<file path="src/rtl/psk_pkg.sv">
// rtl/psk_pkg.sv - shared constants, bit-field positions and mode encoding for the PSK modem
package psk_pkg;
   localparam int SPS   = 16;
   localparam int BIT_I = 1;
   localparam int BIT_Q = 0;

   typedef enum logic {MODE_QPSK = 1'b0, MODE_BPSK = 1'b1} psk_mode_e;

   function automatic int acc_width(input int w);
      return 2 * w + 4;
   endfunction
endpackage

</file>
<file path="src/rtl/psk_corr_acc.sv">
// rtl/psk_corr_acc.sv - one mixer lane: registered product feeding an integrate-and-dump accumulator
module psk_corr_acc
   import psk_pkg::*;
#(
   parameter int WIDTH = 12,
   localparam int AW = acc_width(WIDTH)
)
(
   input  logic                    clk_16M384,
   input  logic                    rst_16M384,
   input  logic signed [WIDTH-1:0] sample,
   input  logic signed [WIDTH-1:0] carrier,
   input  logic                    acc_en,
   input  logic                    acc_load,
   output logic signed [AW-1:0]    acc
);
   logic signed [2*WIDTH-1:0] prod;
   logic signed [AW-1:0]      prod_ext;

   assign prod_ext = {{(AW - 2*WIDTH){prod[2*WIDTH-1]}}, prod};

   always_ff @(posedge clk_16M384) begin
      if (rst_16M384) begin
         prod <= '0;
         acc  <= '0;
      end else begin
         prod <= sample * carrier;
         if (acc_en) begin
            acc <= acc_load ? prod_ext : acc + prod_ext;
         end
      end
   end
endmodule

</file>
<file path="src/rtl/psk_demod.sv">
// rtl/psk_demod.sv - coherent BPSK/QPSK demodulator with AXIS symbol output
module psk_demod
   import psk_pkg::*;
#(
   parameter int WIDTH = 12,
   parameter int BYTES = 1
)
(
   input  logic                    clk_16M384,
   input  logic                    rst_16M384,
   input  logic signed [WIDTH-1:0] rx,
   input  logic signed [WIDTH-1:0] carrier_I,
   input  logic signed [WIDTH-1:0] carrier_Q,
   input  logic                    demod_en,
   input  logic                    is_bpsk,
   input  logic [3:0]              SYM_PHASE,
   input  logic [15:0]             FRAME_LEN,
   output logic [BYTES*8-1:0]      m_tdata,
   output logic                    m_tvalid,
   input  logic                    m_tready,
   output logic                    m_tlast,
   output logic                    m_tuser,
   output logic                    sym_strobe,
   output logic                    overflow
);
   localparam int AW = acc_width(WIDTH);
   localparam logic [3:0] LAST_OFS = 4'(SPS - 1);

   logic [3:0]           cnt;
   logic                 win_active;
   psk_mode_e            win_mode, s1_mode, s2_mode;
   logic                 s1_valid, s1_first, s1_last, s2_dump;
   logic [15:0]          frame_cnt;
   logic signed [AW-1:0] acc_i, acc_q;
   logic [AW:0]          acc_sum;
   logic                 win_start, win_end, bit_i, bit_q, end_of_frame;

   assign win_start    = demod_en && (cnt == SYM_PHASE);
   assign win_end      = demod_en && win_active && (cnt == SYM_PHASE + LAST_OFS);
   assign end_of_frame = (FRAME_LEN != 16'd0) && (frame_cnt == FRAME_LEN - 16'd1);

   psk_corr_acc #(.WIDTH(WIDTH)) u_lane_i (
      .clk_16M384 (clk_16M384),
      .rst_16M384 (rst_16M384),
      .sample     (rx),
      .carrier    (carrier_I),
      .acc_en     (s1_valid),
      .acc_load   (s1_first),
      .acc        (acc_i)
   );

   psk_corr_acc #(.WIDTH(WIDTH)) u_lane_q (
      .clk_16M384 (clk_16M384),
      .rst_16M384 (rst_16M384),
      .sample     (rx),
      .carrier    (carrier_Q),
      .acc_en     (s1_valid),
      .acc_load   (s1_first),
      .acc        (acc_q)
   );

   // BPSK sums both lanes one bit wider so the sign is exact
   always_comb begin
      acc_sum = {acc_i[AW-1], acc_i} + {acc_q[AW-1], acc_q};
      bit_i   = !acc_i[AW-1];
      bit_q   = !acc_q[AW-1];
      if (s2_mode == MODE_BPSK) begin
         bit_i = !acc_sum[AW];
         bit_q = !acc_sum[AW];
      end
   end

   always_ff @(posedge clk_16M384) begin
      if (rst_16M384) begin
         cnt        <= '0;
         win_active <= 1'b0;
         win_mode   <= MODE_QPSK;
         s1_valid   <= 1'b0;
         s1_first   <= 1'b0;
         s1_last    <= 1'b0;
         s1_mode    <= MODE_QPSK;
         s2_dump    <= 1'b0;
         s2_mode    <= MODE_QPSK;
         frame_cnt  <= '0;
         m_tdata    <= '0;
         m_tvalid   <= 1'b0;
         m_tlast    <= 1'b0;
         m_tuser    <= 1'b0;
         sym_strobe <= 1'b0;
         overflow   <= 1'b0;
      end else begin
         if (!demod_en) begin
            cnt        <= '0;
            win_active <= 1'b0;
            s1_valid   <= 1'b0;
            s1_first   <= 1'b0;
            s1_last    <= 1'b0;
            s2_dump    <= 1'b0;
            frame_cnt  <= '0;
         end else begin
            cnt      <= cnt + 4'd1;
            if (win_start) begin
               win_active <= 1'b1;
               win_mode   <= psk_mode_e'(is_bpsk);
            end
            s1_valid <= win_active || win_start;
            s1_first <= win_start;
            s1_last  <= win_end;
            s1_mode  <= win_mode;
            s2_dump  <= s1_valid && s1_last;
            s2_mode  <= s1_mode;
         end

         sym_strobe <= demod_en && s2_dump;
         if (m_tvalid && m_tready) begin
            m_tvalid <= 1'b0;
         end

         // single-entry output: a dump while a symbol is still held is dropped
         if (demod_en && s2_dump) begin
            if (!m_tvalid || m_tready) begin
               m_tdata        <= '0;
               m_tdata[BIT_I] <= bit_i;
               m_tdata[BIT_Q] <= bit_q;
               m_tvalid       <= 1'b1;
               m_tuser        <= (s2_mode == MODE_BPSK);
               m_tlast        <= end_of_frame;
               frame_cnt      <= end_of_frame ? 16'd0 : frame_cnt + 16'd1;
            end else begin
               overflow <= 1'b1;
            end
         end
      end
   end
endmodule

</file>
<file path="config.mk">
export PLATFORM = asap7
export DESIGN_NAME = psk_demod
export DESIGN_NICKNAME = d
export VERILOG_FILES = /design/src/rtl/psk_pkg.sv /design/src/rtl/psk_corr_acc.sv /design/src/rtl/psk_demod.sv
export SDC_FILE = /design/constraint.sdc
export NUM_CORES = 1
export LEC_CHECK = 0
export BUFFER_PORTS_ARGS = -buffer_cell BUFx4_ASAP7_75t_R
export CORE_MARGIN = 0.75
export CORE_UTILIZATION = 40
export CORNER = BC
export CTS_BUF_LIST = BUFx4_ASAP7_75t_R BUFx8_ASAP7_75t_R
export CTS_CLUSTER_SIZE = 14
export DETAILED_ROUTE_END_ITERATION = 8
export SYNTH_ARGS = -nofsm -noshare
export SYNTH_HDL_FRONTEND = slang
export SYNTH_HIERARCHICAL = 1
export SYNTH_MINIMUM_KEEP_SIZE = 0
export SYNTH_SLANG_ARGS = --single-unit
</file>
<file path="constraint.sdc">
# times in ps, capacitances in fF
create_clock -name clk_16M384 -period 2190 [get_ports clk_16M384]
set_clock_uncertainty 5 [all_clocks]
set_input_delay 438 -clock clk_16M384 [delete_from_list [all_inputs] [get_ports clk_16M384]]
set_output_delay 438 -clock clk_16M384 [all_outputs]
set_load 2 [all_outputs]
</file>
==> results of run 1 <==
[kinds of logic (layout without fill, tap and decap cells)]
kind of cell	after synthesis	after routing	synth area share, %
simple gates	949	949	27.0
compound gates	508	508	18.5
buf+inv	661	599	10.8
fa+ha+maj	325	325	18.8
flops	139	139	12.7
other cells	1	6	0.0137
xor+xnor	240	240	12.1
[registers in the layout, summed over array words and instances (netlist names), 2 cells and up]
signal	count
m_tdata	2
u_lane_q/acc	28
u_lane_q/prod	24
u_lane_i/acc	28
u_lane_i/prod	24
frame_cnt	16
cnt	4
[per-stage QoR]
stage               util, %  hold slack [ps]  area (um2)  power, mW  instances
global placement       40.5             33.5         321       1.14       2998
detailed placement     40.5             34.0         321       1.15       2998
finish                 41.0             31.8         325       1.22       3027
global route           41.0             33.9         325       1.28       3027
floorplan                 -             32.1         318       1.08       2828
CTS                    41.0             32.4         325       1.23       3027
[area by class of cell]
class | instances | area (um2)
clock buffer | 18 | 3.15
clock inverter | 11 | 0.904
fill | 3992 | 467
inverter | 500 | 21.9
multi-input combinational | 2022 | 243
sequential | 139 | 40.5
tap | 261 | 7.61
tie | 6 | 0.262
timing repair buffer | 70 | 7.10
[power by group through the flow]
stage / sequential, mW / combinational (mW) / clock (mW)
after global routing: 0.168 / 1.02 / 0.0854
after detailed placement: 0.169 / 0.982 / 0
after CTS: 0.166 / 0.982 / 0.0822
after floorplan: 0.150 / 0.932 / 0
after global placement: 0.168 / 0.971 / 0
final: 0.166 / 0.976 / 0.0805
[path summary, 6_finish.rpt]
path,from,endpoint,slack [ps],cells past startpoint
setup / recovery,rx[1],u_lane_q/prod[22]$_SDFF_PP0_,1154,23
hold / removal,s1_last$_SDFF_PP0_,s2_dump$_SDFF_PP0_,32,2
setup reg to reg,u_lane_i/prod[0]$_SDFF_PP0_,u_lane_i/acc[26]$_SDFFE_PP0P_,1749,17
hold reg to reg,s1_last$_SDFF_PP0_,s2_dump$_SDFF_PP0_,32,2
[layer usage]
| metal | global-route usage, % | wire length [um] |
|---|---|---|
| M2 | 20.9 | 2630 |
| M3 | 18.5 | 3270 |
| M4 | 0.962 | 300 |
| M5 | 1.14 | 67 |
| M6 | 0 | 0 |
| M7 | 0 | 0 |
[cell usage after synthesis, drive strengths merged (45+ instances only)]
library cell  instances
NOR2                 97
OR4                  45
AND3                 83
MAJ                  89
AO21                132
DFFHQN              139
OA21                 98
OR2                  72
INV                 500
OA211                64
FA                  236
OR3                 128
NAND2               100
BUF                 161
XOR2                 92
AND2                372
XNOR2               148
[worst max-delay path, stage by stage]
cell and delay [ps]:
BUFx4 31, AND2x2 28, FAx1 61, INVx1 12, AND3x1 24, FAx1 55, NOR2x1 23, FAx1 61
INVx1 18, FAx1 21, MAJx2 27, OA221x2 25, OR3x1 19, OA211x2 30, MAJx2 23, OR4x1 25
AND4x1 16, MAJx2 21, AO21x1 19, AO221x1 20, OA211x2 26, XOR2x2 24, AND2x2 14
==> metrics.txt, run 1 <==
status=finished, final reports clean; sequential share of the synthesized area=12.7%; largest net degree at the start of global routing=69; H-tree depth=4; critical path endpoint category=flip-flop; Die Y=29.7 um; Most used DFF post-synth=DFFHQNx1; fin crit period=1036 ps; per-cell routed wire length=2.07 um; Post-CTS Setup Bufs=0; commonest non-fill, non-tap cell in the layout=INVx1; Area Overhead vs Synth=2.00%; worst-margin pin slew=247 ps; Hold Buf Count CTS=0; post-synth cell types=50; vias in the first global route=21200; Final Setup Violations=0; pwr/cell area=3770 nW/um2; Max-Cap Viols=0; Synth top area share=15.1%; post-synthesis sequential element count=139; Syn Inst Count=2823; post-synthesis cell area=318 um2; Async S/R FF share, synth=0%; total CTS buffers=17; fin crit share=47.3%; Rows=104; Sw Ratio=41.7%; Synth area leader=FAx1; dpl hpwl=4860 um; switching pwr=0.510 mW; TritonCTS clock tree=built; CP startpoint kind=primary input; clock power share=6.6%; Synth Area per Inst=0.113 um2; Num Clock Sinks=139; final WL=6260 um; Hold Fails Final Rpt=0; Synth area leaders=FAx1 (15%), DFFHQNx1 (13%), AND2x2 (10%); Req. time, crit path=2225 ps; Routed Antenna Nets=0; Worst Path Arrival=1071 ps; TNS Setup=0 ps; HP Class=reg2reg; root buf cell=BUFx8; worst-case clock buffer depth=2; Worst-Skew Late Latency=50 ps; vias per cell=7.26; Clock Pin Slew Worst Setup and Hold Paths=13 ps; GR Overflow Total=0; Int Power=0.713 mW; sequential fraction of design power=13.6%; fmax=965 MHz; Initial Util=40.2%; RSZ-0062 raised after global routing=no; VDD IR-drop max=1.63 mV; LEAKAGE=242 nW; Synthesis Warnings=34; detailed router's first-iteration violation count=528; Final nets=3053; Gate power share=79.8%; Die ar.=882 um2; Post-CTS Resized=0; # diodes=0; layout cell share with drive strength beyond 1=39.5%; dpl ws=1097 ps; port bufs=67; Remaining DRCs=0; die width=29.7 um; Setup Crit Path Kind=in2reg; via count=22000; Final Max Slew Viols=0; IO Pins=74; Final GP Congestion=0.569; GRT Total Usage=8.63%; commonest cells after routing, fill and taps aside=INVx1 (497), AND2x2 (372), FAx1 (236); Worst Setup Slack, final=1154 ps; core footprint=792 um2; maximum fanout along the worst path=30; first-pass GRT wire length=10300 um; max_slew headroom=22.7%; TritonRoute pass-1 iters=4
No activity file was read; power rests on OpenSTA's default activity.
==> run 2, diff against run 1 <==
==> constraint.sdc (replaced) <==
# times in ps, capacitances in fF
create_clock -name clk_16M384 -period 1009 [get_ports clk_16M384]
set_clock_uncertainty 5 [all_clocks]
set_input_delay 201.8 -clock clk_16M384 [delete_from_list [all_inputs] [get_ports clk_16M384]]
set_output_delay 201.8 -clock clk_16M384 [all_outputs]
set_load 2 [all_outputs]
==> metrics.txt, run 2 (synthesis gave the netlist of run 1 again) <==
M4 wire len=324 um; worst-case clock buffer depth=2; CP Depth=23; Final nets=3053; largest net degree at the start of global routing=69; TNS Setup=0 ps; Total Power=2.66 mW; max_slew headroom=24.5%; Bufs and invs on worst path=3; GRT Total Usage=8.60%; highest routed layer=M5; die width=29.7 um; Final Setup Violations=0; first-pass GRT wire length=10200 um; Setup Crit Path Kind=in2reg; Worst-Skew Late Latency=51 ps; Final Max Slew Viols=0; Routed M3 length=3280 um; vias per cell=7.29; vias in the first global route=21100; Req. time, crit path=1045 ps; VDD IR-drop max=4.04 mV; Rows=104; # diodes=0; register area=40.5 um2; Post-CTS Setup Bufs=0; reg2reg setup slack=568 ps; HP Class=reg2reg; Int Power=1.55 mW; Hold Buf Count CTS=0; most used cell, CP=FAx1; total CTS buffers=17; Worst Setup Slack, final=208 ps; crit-path leading delay family=adder cells; fmax=1250 MHz; Regs by FF count=u_lane_i/acc (28), u_lane_q/acc (28); Initial Util=40.2%; Routed Antenna Nets=0; TritonCTS clock tree=built; layout cell share with drive strength beyond 1=39.5%; GR Overflow Total=0; Inst Count DP=2998; commonest non-fill, non-tap cell in the layout=INVx1; fin crit period=801 ps; RSZ-0062 raised after global routing=no; Sw Ratio=41.7%; dpl ws=151 ps; Remaining DRCs=0; pwr/cell area=8180 nW/um2; Finished Layout Cells=3030; Crit Reg-Reg Startpoint=u_lane_i/acc[0]$_SDFFE_PP0P_; Hold Fails Final Rpt=0; worst-margin pin slew=242 ps; sequential fraction of design power=13.5%; Max-Cap Viols=0; maximum fanout along the worst path=30; CP max-delay cell=FAx1; Fillers=3975; Worst Setup SP=rx[1]; detailed router's first-iteration violation count=502; core footprint=792 um2; Final GP Congestion=0.569; per-cell routed wire length=2.07 um; status=finished, final reports clean; Die ar.=882 um2; WL M2=2580 um; root buf cell=BUFx8; Gate power share=79.6%; CP endpoint=u_lane_q/prod[22]$_SDFF_PP0_; via count=22100; fin crit share=79.4%; H-tree depth=4; Num Clock Sinks=139; Worst Path Arrival=837 ps; dpl hpwl=4870 um; Reg2Reg Depth=17; commonest cells after routing, fill and taps aside=INVx1 (497), AND2x2 (372), FAx1 (236); CP startpoint kind=primary input; port bufs=67; Clock Pin Slew Worst Setup and Hold Paths=13 ps; Post-CTS Resized=0; TritonRoute pass-1 iters=4; CP peak stage delay=63 ps; final WL=6260 um; clock power share=6.9%; area of the multi-input gates=243 um2; hold_ws=33.7 ps; RR Endpoint=u_lane_i/acc[26]$_SDFFE_PP0P_; switching pwr=1.11 mW; LEAKAGE=242 nW; Area Overhead vs Synth=2.17%; crit path cell chain=BUFx4 > AND2x2 > FAx1 > INVx1 > AND3x1 > FAx1 > NOR2x1 > FAx1 > INVx1 > FAx1 > MAJx2 > OA221x2 > OR3x1 > OA211x2 > MAJx2 > OR4x1 > AND4x1 > MAJx2 > AO21x1 > AO221x1 > OA211x2 > XOR2x2 > AND2x2; Die Y=29.7 um; IO Pins=74; critical path endpoint category=flip-flop
-- run 2: changes by cell type in the layout (fill, tap and decap cells not counted), sizes merged --
cell / change
BUF: +1
CKINVDC: +1
INV: +1
-- run 2: power by group through the flow --
stage	sequential (mW)	combinational (mW)	clock, mW
floorplan	0.327	2.02	0
detailed placement	0.367	2.13	0
global placement	0.366	2.11	0
CTS	0.360	2.13	0.187
finish	0.360	2.12	0.184
global route	0.364	2.22	0.194
-- run 2: worst reg2reg max path: cells and delay by family (launching register included) --
| family | cells | stage delay (ps) |
|---|---|---|
| DFF | 1 | 43 |
| and+or+nand+nor | 3 | 66 |
| buffers and inverters | 2 | 16 |
| AOI/OAI and AO/OA | 9 | 229 |
| adders and majority gates | 3 | 72 |
-- run 2: stage by stage --
step	utilization, %	instance area (um2)
final	41.1	325
after global routing	41.1	325
after CTS	41.1	325
after detailed placement	40.5	321
after global placement	40.5	321
after floorplan	-	318
-- run 2: per-layer routing --
layer  global-route usage, %  vias up
M7                         0        -
M6                         0        0
M5                      1.25        0
M4                      1.02       49
M3                      18.5      868
M2                      20.5    12700
M1                         -     8452
-- run 2: cell type report --
cell class,instances,share of cell area [%]
multi-input cells,2022,74.8
flip-flops and latches,139,12.5
inverters,500,6.74
well taps,261,2.34
repair buffers,70,2.18
clock buffers,19,1.00
clock inverters,13,0.413
tie cells,6,0.0807
-- run 2: worst min path at each step --
| stage | slack [ps] | cells past startpoint | endpoint | from |
|---|---|---|---|---|
| 3_3_place_gp | 33 | 2 | s2_dump$_SDFF_PP0_ | s1_last$_SDFF_PP0_ |
| 2_1_floorplan | 32 | 2 | s2_dump$_SDFF_PP0_ | s1_last$_SDFF_PP0_ |
| 3_5_place_dp | 34 | 2 | s2_dump$_SDFF_PP0_ | s1_last$_SDFF_PP0_ |
| 6_report | 34 | 2 | s2_dump$_SDFF_PP0_ | s1_last$_SDFF_PP0_ |
| 4_1_cts | 34 | 2 | s2_dump$_SDFF_PP0_ | s1_last$_SDFF_PP0_ |
| 5_1_grt | 36 | 2 | s2_dump$_SDFF_PP0_ | s1_last$_SDFF_PP0_ |
==> run 3, diff against run 2 <==
--- a/config.mk
+++ b/config.mk
@@ -5,6 +5,7 @@
 export SDC_FILE = /design/constraint.sdc
 export NUM_CORES = 1
 export LEC_CHECK = 0
+export ABC_AREA = 1
 export BUFFER_PORTS_ARGS = -buffer_cell BUFx4_ASAP7_75t_R
 export CORE_MARGIN = 0.75
 export CORE_UTILIZATION = 40
==> constraint.sdc (replaced) <==
# times in ps, capacitances in fF
create_clock -name clk_16M384 -period 667 [get_ports clk_16M384]
set_clock_uncertainty 5 [all_clocks]
set_input_delay 133.4 -clock clk_16M384 [delete_from_list [all_inputs] [get_ports clk_16M384]]
set_output_delay 133.4 -clock clk_16M384 [all_outputs]
set_load 2 [all_outputs]
==> metrics.txt, run 3 <==
Routed Antenna Nets=0; TNS Setup=0 ps; Clock Pin Slew Worst Setup and Hold Paths=13 ps; fmax=1620 MHz; Synth top cells by count=INVx1 (605), AND2x2 (359), NOR2x1 (250), FAx1 (236), NAND2x1 (204); Worst Setup Slack, final=49.0 ps; IO Pins=74; Worst-Skew Late Latency=50 ps; Hold Path Stages=1; Synth area leader=FAx1; Req. time, crit path=698 ps; Max-Cap Viols=0; LEAKAGE=236 nW; vias in the first global route=20300; maximum fanout along the worst path=16; Area Overhead vs Synth=5.86%; post-synthesis cell area=312 um2; GR Overflow Total=0; post-synthesis sequential element count=139; CP startpoint kind=primary input; post-synth cell types=42; Final GP Congestion=0.575; RR Endpoint=u_lane_q/acc[24]$_SDFFE_PP0P_; Regs by FF count=u_lane_i/acc (28), u_lane_q/acc (28); per-cell routed wire length=1.76 um; Remaining DRCs=0; dpl ws=-5.03 ps; Worst Path Arrival=649 ps; Fillers=3965; Synthesis Warnings=34; Crit Reg-Reg Startpoint=u_lane_q/acc[0]$_SDFFE_PP0P_; worst-case clock buffer depth=2; sequential share of the synthesized area=13.0%; Setup Crit Path Kind=in2reg; # diodes=0; first-pass GRT wire length=9540 um; die width=29.4 um; root buf cell=BUFx8; Num Clock Sinks=139; total CTS buffers=17; H-tree depth=4; Total Power=4.15 mW; reg2reg setup slack=252 ps; Hold Fails Final Rpt=0; layout cell share with drive strength beyond 1=31.0%; Finished Layout Cells=3176; Synth top area share=15.4%; Routed M3 length=2800 um; Post-CTS Setup Bufs=0; Most used DFF post-synth=DFFHQNx1; count leader, synth=INVx1; via count=20700; WHS Endpoint=s2_mode$_SDFFE_PP0P_; vias per cell=6.50; dpl hpwl=4770 um; GRT Total Usage=8.13%; largest net degree at the start of global routing=42; commonest cells after routing, fill and taps aside=INVx1 (602), AND2x2 (359), NOR2x1 (249); core footprint=776 um2; Reg2Reg Depth=25; status=finished, final reports clean; Rows=103; WL M2=2470 um; M4 wire len=273 um; Die Y=29.4 um; final design utilization=42.6%; critical path endpoint category=flip-flop; Inst Count DP=3145; TritonRoute pass-1 iters=4; HP Start=s1_mode$_SDFFE_PP0P_; Final Setup Violations=0; Final nets=3203; fin crit period=618 ps; commonest non-fill, non-tap cell in the layout=INVx1; TritonCTS clock tree=built; fin crit share=92.7%; Synth Area per Inst=0.110 um2; max_slew headroom=55.5%; Syn Inst Count=2843; HP Class=reg2reg; pwr/cell area=12500 nW/um2; port bufs=67; Initial Util=40.2%; Hold Buf Count CTS=0; VDD IR-drop max=6.18 mV; highest routed layer=M5; Post-CTS Resized=0; detailed router's first-iteration violation count=374; final WL=5580 um; Final Max Slew Viols=0; Synth area leaders=FAx1 (15%), DFFHQNx1 (13%), XOR2x2 (10%); RSZ-0062 raised after global routing=no; Async S/R FF share, synth=0%; Die ar.=867 um2; worst-margin pin slew=142 ps
[run 3: cell type report]
class | instances | area, um2 | area share [%]
inverter | 611 | 27.0 | 8.17
sequential | 139 | 40.5 | 12.3
timing repair buffer | 143 | 13.9 | 4.20
multi-input combinational | 1988 | 237 | 71.6
clock inverter | 9 | 0.758 | 0.229
tie | 6 | 0.262 | 0.0793
tap | 258 | 7.52 | 2.27
clock buffer | 22 | 3.85 | 1.16
[run 3: metrics by stage]
stage	instance area [um2]	hold slack [ps]
after floorplan	313	28.7
after global placement	326	30.9
after detailed placement	326	30.3
after CTS	331	31.3
after global routing	331	31.6
final	331	31.2
[run 3: critical path, cell delays in order]
cell and delay, ps:
BUFx4 24, AND2x2 23, FAx1 49, XOR2x2 35
FAx1 29, INVx1 13, FAx1 31, INVx1 15
FAx1 47, NOR2x1 21, INVx1 13, AND2x2 19
AO21x1 16, AND3x1 18, INVx1 7, AO22x1 21
OA21x2 18, AOI21x1 10, AND2x2 16, INVx1 6
AO21x1 15, INVx1 9, AOI21x1 7, INVx1 10
AOI21x1 8, XOR2x2 20, NOR2x1 7
[run 3: per-layer routing]
layer	up-vias	GRT usage (%)
M1	8248	-
M2	11700	20.8
M3	666	16.7
M4	43	0.997
M5	0	0.785
M6	0	0
M7	-	0
[run 3: worst max-delay path by stage]
| stage | depth (start not counted) | slack [ps] | end | from |
|---|---|---|---|---|
| floorplan | 22 | 1 | u_lane_q/prod[22]$_SDFF_PP0_ | rx[11] |
| global placement | 27 | 2 | u_lane_q/prod[20]$_SDFF_PP0_ | rx[8] |
| detailed placement | 27 | -5 | u_lane_q/prod[20]$_SDFF_PP0_ | rx[8] |
| CTS | 27 | 53 | u_lane_q/prod[20]$_SDFF_PP0_ | rx[8] |
| global route | 27 | 21 | u_lane_q/prod[20]$_SDFF_PP0_ | rx[8] |
| finish | 27 | 49 | u_lane_q/prod[20]$_SDFF_PP0_ | rx[8] |
[run 3: cells by family (layout without fill, tap and decap cells)]
logic type,count (synthesis),count (layout),synth area share [%]
AND/OR/NAND/NOR,931,931,27.5
flip-flops,139,139,13.0
XOR/XNOR,243,243,12.5
adder cells (fa/ha/maj),260,260,16.4
buffers and inverters,715,785,11.2
other,1,6,0.0140
AO/OA/AOI/OAI,554,554,19.4
[run 3: power by group]
part           total [mW]  internal [mW]  leakage [nW]  switching, mW
clock network       0.285          0.156          3.90          0.129
logic                3.38           1.57           210           1.82
registers           0.480          0.427          22.7         0.0534
